`src/rtl/hdmi_rx_decoder_if.sv`:
```
// rtl/hdmi_rx_decoder_if.sv - AXI4-Stream video bus driven by hdmi_rx_decoder
interface hdmi_rx_decoder_if;
  logic [31:0] tdata;
  logic        tvalid;
  logic        tready;
  logic        tuser;
  logic        tlast;

  modport master (output tdata, output tvalid, output tuser, output tlast, input tready);
  modport slave  (input tdata, input tvalid, input tuser, input tlast, output tready);
endinterface

```
`src/rtl/hdmi_rx_decoder.sv`:
```
// rtl/hdmi_rx_decoder.sv - TMDS (DVI) decode, video framing and output FIFO
module hdmi_rx_decoder #(
  parameter int FIFO_DEPTH = 64,
  parameter bit VSYNC_POL  = 1'b1
) (
  input  logic              px_clk_i,
  input  logic              rst_n_i,
  input  logic [9:0]        tmds_ch0_i,
  input  logic [9:0]        tmds_ch1_i,
  input  logic [9:0]        tmds_ch2_i,
  hdmi_rx_decoder_if.master video_o,
  output logic              overflow_o,
  input  logic              clr_ovf_i
);
  localparam int AW = $clog2(FIFO_DEPTH);

  typedef enum logic {PASS, DROP} drop_state_t;

  function automatic logic [7:0] tmds_decode(input logic [9:0] q);
    logic [7:0] b;
    logic [7:0] d;
    b    = q[9] ? ~q[7:0] : q[7:0];
    d[0] = b[0];
    for (int i = 1; i < 8; i++) d[i] = q[8] ? (b[i] ^ b[i-1]) : ~(b[i] ^ b[i-1]);
    return d;
  endfunction

  logic       ctrl_tok;
  logic [1:0] ctrl_c;

  always_comb begin
    ctrl_tok = 1'b1;
    ctrl_c   = 2'b00;
    case (tmds_ch0_i)
      10'b1101010100: ctrl_c = 2'b00;
      10'b0010101011: ctrl_c = 2'b01;
      10'b0101010100: ctrl_c = 2'b10;
      10'b1010101011: ctrl_c = 2'b11;
      default:        ctrl_tok = 1'b0;
    endcase
  end

  logic [23:0] s1_pix;
  logic        s1_de, s1_hs, s1_vs;
  logic        vs_act_q, sof_armed;
  logic [23:0] s2_pix;
  logic        s2_valid, s2_user;
  logic        s1_vs_act;

  assign s1_vs_act = (s1_vs == VSYNC_POL);

  // Sync levels are held through active video so edge detection only sees blanking.
  always_ff @(posedge px_clk_i or negedge rst_n_i) begin
    if (!rst_n_i) begin
      s1_pix    <= '0;
      s1_de     <= 1'b0;
      s1_hs     <= 1'b0;
      s1_vs     <= 1'b0;
      vs_act_q  <= ~VSYNC_POL;
      sof_armed <= 1'b0;
      s2_pix    <= '0;
      s2_valid  <= 1'b0;
      s2_user   <= 1'b0;
    end else begin
      s1_de  <= ~ctrl_tok;
      s1_pix <= {tmds_decode(tmds_ch2_i), tmds_decode(tmds_ch1_i), tmds_decode(tmds_ch0_i)};
      if (ctrl_tok) begin
        s1_hs <= ctrl_c[0];
        s1_vs <= ctrl_c[1];
      end
      vs_act_q <= s1_vs_act;
      if (s1_vs_act && !vs_act_q) sof_armed <= 1'b1;
      else if (s1_de)             sof_armed <= 1'b0;
      s2_valid <= s1_de;
      if (s1_de) begin
        s2_pix  <= s1_pix;
        s2_user <= sof_armed;
      end
    end
  end

  logic [33:0]  mem [FIFO_DEPTH];
  logic [AW:0]  wr_ptr, rd_ptr;
  logic [33:0]  head;
  logic         empty, full, rd_en, wr_try, ovf_evt, wr_en;
  drop_state_t  drop_q, drop_d;

  assign empty   = (wr_ptr == rd_ptr);
  assign full    = (wr_ptr[AW] != rd_ptr[AW]) && (wr_ptr[AW-1:0] == rd_ptr[AW-1:0]);
  assign rd_en   = video_o.tvalid && video_o.tready;
  // The stage-2 pixel leaves whenever a lookahead word sits in stage 1, i.e. every cycle.
  assign wr_try  = s2_valid && ((drop_q == PASS) || s2_user);
  assign ovf_evt = wr_try && full && !rd_en;
  assign wr_en   = wr_try && !ovf_evt;

  always_comb begin
    drop_d = drop_q;
    if (ovf_evt)                drop_d = DROP;
    else if (wr_en && s2_user)  drop_d = PASS;
  end

  always_ff @(posedge px_clk_i) begin
    if (wr_en) mem[wr_ptr[AW-1:0]] <= {8'h00, s2_pix, s2_user, ~s1_de};
  end

  always_ff @(posedge px_clk_i or negedge rst_n_i) begin
    if (!rst_n_i) begin
      wr_ptr     <= '0;
      rd_ptr     <= '0;
      drop_q     <= PASS;
      overflow_o <= 1'b0;
    end else begin
      drop_q <= drop_d;
      if (wr_en) wr_ptr <= wr_ptr + (AW+1)'(1);
      if (rd_en) rd_ptr <= rd_ptr + (AW+1)'(1);
      if (ovf_evt)        overflow_o <= 1'b1;
      else if (clr_ovf_i) overflow_o <= 1'b0;
    end
  end

  assign head           = empty ? '0 : mem[rd_ptr[AW-1:0]];
  assign video_o.tvalid = ~empty;
  assign video_o.tdata  = head[33:2];
  assign video_o.tuser  = head[1];
  assign video_o.tlast  = head[0];
endmodule

```
`src/flat_wrapper.sv`:
```
// flat-port wrapper written by rule: the top's interface ports become plain ports
module hdmi_rx_decoder_flat 
#(
  parameter int FIFO_DEPTH = 64,
  parameter bit VSYNC_POL  = 1'b1
)
  (px_clk_i, rst_n_i, tmds_ch0_i, tmds_ch1_i, tmds_ch2_i, overflow_o, clr_ovf_i, video_o_tdata, video_o_tvalid, video_o_tuser, video_o_tlast, video_o_tready);
  hdmi_rx_decoder_if video_o_i ();
  input  logic px_clk_i;
  input  logic rst_n_i;
  input  logic [9:0] tmds_ch0_i;
  input  logic [9:0] tmds_ch1_i;
  input  logic [9:0] tmds_ch2_i;
  output logic overflow_o;
  input  logic clr_ovf_i;
  output wire logic [$bits(video_o_i.tdata)-1:0] video_o_tdata;
  output wire logic [$bits(video_o_i.tvalid)-1:0] video_o_tvalid;
  output wire logic [$bits(video_o_i.tuser)-1:0] video_o_tuser;
  output wire logic [$bits(video_o_i.tlast)-1:0] video_o_tlast;
  input wire logic [$bits(video_o_i.tready)-1:0] video_o_tready;
  assign video_o_tdata = video_o_i.tdata;
  assign video_o_tvalid = video_o_i.tvalid;
  assign video_o_tuser = video_o_i.tuser;
  assign video_o_tlast = video_o_i.tlast;
  assign video_o_i.tready = video_o_tready;
  hdmi_rx_decoder #(.FIFO_DEPTH(FIFO_DEPTH), .VSYNC_POL(VSYNC_POL)) u_core (.px_clk_i(px_clk_i), .rst_n_i(rst_n_i), .tmds_ch0_i(tmds_ch0_i), .tmds_ch1_i(tmds_ch1_i), .tmds_ch2_i(tmds_ch2_i), .video_o(video_o_i), .overflow_o(overflow_o), .clr_ovf_i(clr_ovf_i));
endmodule
```
`config.mk`:
```
export PLATFORM = ihp-sg13g2
export DESIGN_NAME = hdmi_rx_decoder_flat
export DESIGN_NICKNAME = d
export VERILOG_FILES = /design/src/rtl/hdmi_rx_decoder_if.sv /design/src/rtl/hdmi_rx_decoder.sv /design/src/flat_wrapper.sv
export SDC_FILE = /design/constraint.sdc
export NUM_CORES = 2
export LEC_CHECK = 0
export BUFFER_PORTS_ARGS = -buffer_cell sg13g2_buf_2
export CAP_MARGIN = 20
export CORE_UTILIZATION = 55
export CTS_CLUSTER_DIAMETER = 100
export DETAILED_ROUTE_END_ITERATION = 8
export GPL_TIMING_DRIVEN = 0
export PLACE_DENSITY = 0.85
export RECOVER_POWER = 50
export REMOVE_ABC_BUFFERS = 1
export SLEW_MARGIN = 20
export SYNTH_ARGS = -nofsm -noshare
export SYNTH_HDL_FRONTEND = slang
export SYNTH_SLANG_ARGS = --single-unit
```
`constraint.sdc`:
```
create_clock -name px_clk_i -period 2.02 [get_ports px_clk_i]
set_input_delay 0.303 -clock px_clk_i [delete_from_list [all_inputs] [get_ports px_clk_i]]
set_output_delay 0.303 -clock px_clk_i [all_outputs]
set_load 0.05 [all_outputs]
```
==> results.sh <==
export IMPL_run_status="complete, but fails checks"
export IMPL_failing_checks="max-fanout violations, negative setup slack"
export IMPL_postSynthRegisterBits=1734
export IMPL_hold_class="in2reg"
export IMPL_dieArea_sq_mm=0.312
export IMPL_period_needed_ns=2.88
export IMPL_dieWidth_um=558
export IMPL_grt_max_degree=17
export IMPL_clk_latency_ns=0.45
export IMPL_crit_start="u_core.rd_ptr[1]"
export IMPL_grt_pass1_wl_um=512000
export IMPL_floorplan_rows=138
export IMPL_floorplan_initialDensity_pct=55.2
export IMPL_design_area_sq_mm=0.179
export IMPL_grt_remaining_overflow=0
export IMPL_route_layer_metal2_wl_um=180000
export IMPL_pins_over_their_fanout_limit=2
export IMPL_cts_tree="done"
export IMPL_max_cap_violations=0
export IMPL_reg2reg_depth=13
export IMPL_post_synth_num_cell_types=36
export IMPL_routed_via_count=57726
export IMPL_dr_first_iter_drc_count=5563
export IMPL_timing_max_slew_rel_slack_pct=74.7
export IMPL_num_tap_cells=0
export IMPL_first_global_vias=56212
export IMPL_clock_sinks=1734
export IMPL_clk_root_buffer_cell="sg13g2_buf_16"
export IMPL_start_kind="register"
export IMPL_maxSlewViolCount=0
export IMPL_area_delta_synth_final_pct=19.1
export IMPL_detail_route_first_pass_iterations=5
export IMPL_dpl_cell_area_sq_mm=0.160
export IMPL_fin_ws_ns=-0.860
export IMPL_detail_route_wirelength_um=384000
export IMPL_required_ns=2.34
export IMPL_power_density_mw_per_mm2=822
export IMPL_grt_antenna_before_repair=6
export IMPL_crit_path_end="u_core.mem[53][4]"
export IMPL_hpwl_um=258000
export IMPL_syn_area_sq_mm=0.151
export IMPL_dr_wl_metal4_um=43700
export IMPL_final_min_period_over_clock_period_pct=143
export IMPL_global_router_s_overall_resource_usage_pct=14.6
export IMPL_ff2ff_setup_slack_ns=-0.86
export IMPL_drive_gt1_share_pct=11.1
export IMPL_cp_data_arrival_time_ns=3.20
export IMPL_reg_to_reg_start="u_core.rd_ptr[1]"
export IMPL_rsz0062_at_grt="true"
export IMPL_h_tree_depth=5
export IMPL_vdd_drop_max_v=0.0210
export IMPL_critical_path_max_stage_delay_ns=0.37
export IMPL_yosysSeqAreaShare_pct=56.4
export IMPL_gpl_final_weighted_congestion=0.469
export IMPL_final_antenna_net_count=0
export IMPL_detail_route_drc_violations=0
export IMPL_sort_of_element_at_the_end_of_the_critical_path="register"
export IMPL_totalNegativeSetupSlack_ns=-709.70
export IMPL_route_metal3_wl_um=157000
export IMPL_crit_type="reg2reg"
export IMPL_cts_buffers=266
export IMPL_power_static_leakage_nw=7530
export IMPL_r2r_end="u_core.mem[53][4]"
export IMPL_critical_path_cell_chain="buf_8, buf_8, buf_8, buf_16, xor2_1, nor4_2, and4_1, buf_1, or4_1, buf_1, buf_1, buf_1, mux2_1"
export IMPL_fmax_mhz=347
export IMPL_critPathMostFrequentCell="sg13g2_buf_1"
export IMPL_count_of_mapped_cells_out_of_synthesis=5607
export IMPL_syn_avg_cell_area_sq_um=26.9
export IMPL_port_buffer_count=61
export IMPL_cell_type_of_the_slowest_stage_on_the_worst_timing_path="sg13g2_buf_1"
export IMPL_yosys_warnings=1
export IMPL_floorplan_io_pins=70
export IMPL_final_hold_violating_endpoints=0
export IMPL_die_ht_um=558
export IMPL_preCtsSetupSlack_ns=-2.23
export IMPL_dominantRegCellSynth="sg13g2_dfrbpq_1"
export IMPL_worst_pin_slew_ns=0.635
export IMPL_timing_clock_skew_ns=0.0176
export IMPL_coreArea_sq_mm=0.273
export IMPL_final_net_count=8040
export IMPL_worstPathMaxFanout=8
export IMPL_timing_final_setup_violations=1676
export IMPL_cts_max_path_buffers=4
export IMPL_routed_wl_per_cell_um=47.9
export IMPL_routed_via_density=7.20
export IMPL_clkTransAtPathRegs_ns=0.03
metrics by stage:
stage	hold slack, ns	power (mW)	cells	util (%)
detailed placement	0.243	108	7601	58.5
floorplan	0.200	93.6	6633	-
CTS	0.000712	143	7964	65.0
global placement	0.242	100	6694	56.1
global route	0.0355	151	8013	65.7
finish	0.0881	147	8023	65.8
worst max-delay path: cells and delay by family, from the launching register on:
family	cells	cell delay, ns
xor+xnor	1	0.14
buf+inv	8	1.50
flops	1	0.21
mux	1	0.25
simple gates	3	0.65
synthesized netlist by cell type (47+ instances only):
| cell type | number | share of area (%) |
|---|---|---|
| sg13g2_dfrbpq_1 | 1734 | 56 |
| sg13g2_a22oi_1 | 119 | 0.86 |
| sg13g2_mux4_1 | 302 | 7.6 |
| sg13g2_buf_16 | 86 | 2.6 |
| sg13g2_buf_4 | 56 | 0.54 |
| sg13g2_o21ai_1 | 143 | 0.86 |
| sg13g2_nor2_1 | 158 | 0.76 |
| sg13g2_mux2_1 | 1831 | 22 |
| sg13g2_or2_1 | 47 | 0.28 |
| sg13g2_buf_8 | 103 | 1.6 |
| sg13g2_nand2b_1 | 107 | 0.64 |
| sg13g2_buf_1 | 313 | 1.5 |
| sg13g2_nand3_1 | 60 | 0.36 |
| sg13g2_buf_2 | 86 | 0.52 |
| sg13g2_nand2_1 | 135 | 0.65 |
layout make-up:
cell class / count / area, sq um
Tie cell: 1672 / 12100
Clock buffer: 273 / 12400
Clock inverter: 2 / 10.9
Timing Repair Buffer: 1105 / 13800
Antenna cell: 10 / 54.4
Inverter: 11 / 61.7
Multi-Input combinational cell: 3216 / 55900
Sequential cell: 1734 / 85000
Fill cell: 10603 / 93400
sequential cells by signal (all words and copies together), names as in the netlist:
name	cells
u_core.s1_pix	24
u_core.s2_pix	24
u_core.sof_armed	1
u_core.mem	1664
u_core.drop_q	1
u_core.s1_vs	1
u_core.s2_user	1
u_core.rd_ptr	7
u_core.s1_de	1
u_core.s2_valid	1
u_core.overflow_o	1
u_core.wr_ptr	7
u_core.vs_act_q	1
layer usage:
metal	share of wire (%)	vias to the layer above	GRT usage (%)
Metal5	0.81	-	0.185
Metal4	11	181	2.84
Metal3	41	3969	22.4
Metal2	47	28326	34.4
Metal1	-	25250	-
layout by cell type, fill, tap and decap left out, types with 8 or more instances in the layout:
master                Yosys  final
sg13g2_tielo              1      8
sg13g2_nor2b_2           10     13
sg13g2_xnor2_1           31     31
sg13g2_nand3_1           60     60
sg13g2_antennanp          0     10
sg13g2_and2_1            11      8
sg13g2_nor2_2            20     44
sg13g2_buf_8            103    176
sg13g2_dlygate4sd3_1      0     27
sg13g2_a21o_1            22     22
sg13g2_or2_2              0     21
sg13g2_nand2_2            0     24
sg13g2_a221oi_1          42     42
sg13g2_nor2b_1           16     13
sg13g2_xor2_1            23     23
sg13g2_nand2b_1         107    105
sg13g2_o21ai_1          143    143
sg13g2_buf_1            313    616
sg13g2_or4_1             20     17
sg13g2_inv_1             10     12
sg13g2_mux4_1           302    302
sg13g2_nor4_2             1     25
sg13g2_dfrbpq_1        1734   1728
sg13g2_or2_1             47     26
sg13g2_and4_1            22     21
sg13g2_mux2_1          1831   1829
sg13g2_buf_2             86    118
sg13g2_a22oi_1          119    119
sg13g2_nand2_1          135    111
sg13g2_nand4_1           16     16
sg13g2_tiehi              1   1664
sg13g2_nor2_1           158    134
sg13g2_buf_4             56    128
sg13g2_and3_1            15     15
sg13g2_buf_16            86    313
sg13g2_nor4_1            43     19
how the worst min path moves through the flow:
stage | startpoint | to | cells past startpoint
after floorplan | u_core.s1_vs | u_core.vs_act_q | 0
after global placement | u_core.s1_vs | u_core.vs_act_q | 0
after detailed placement | u_core.s1_vs | u_core.vs_act_q | 0
after CTS | tmds_ch1_i[1] | u_core.s1_pix[10] | 3
after global routing | clr_ovf_i | u_core.overflow_o | 2
final | clr_ovf_i | u_core.overflow_o | 2
timing repair:
action,4_1_cts,5_1_grt
endpoints found under the hold margin,25,0
resized for setup,791,268
setup buffers,74,58
hold buffers,27,0
endpoints found under the setup margin,1706,1631
pin swaps,116,107
power breakdown:
group | switching, mW | internal (mW)
combinational | 22.4 | 24.2
clock | 10.6 | 19.7
sequential | 5.53 | 65.0
kinds of logic after synthesis:
logic type	share of synthesized area [%]
flip-flops	56.4
XOR/XNOR	0.521
other	0.00964
AO/OA/AOI/OAI	2.39
AND/OR/NAND/NOR	4.13
buffers and inverters	6.81
multiplexers	29.7
Note: power is estimated with default switching activity, not from simulation.
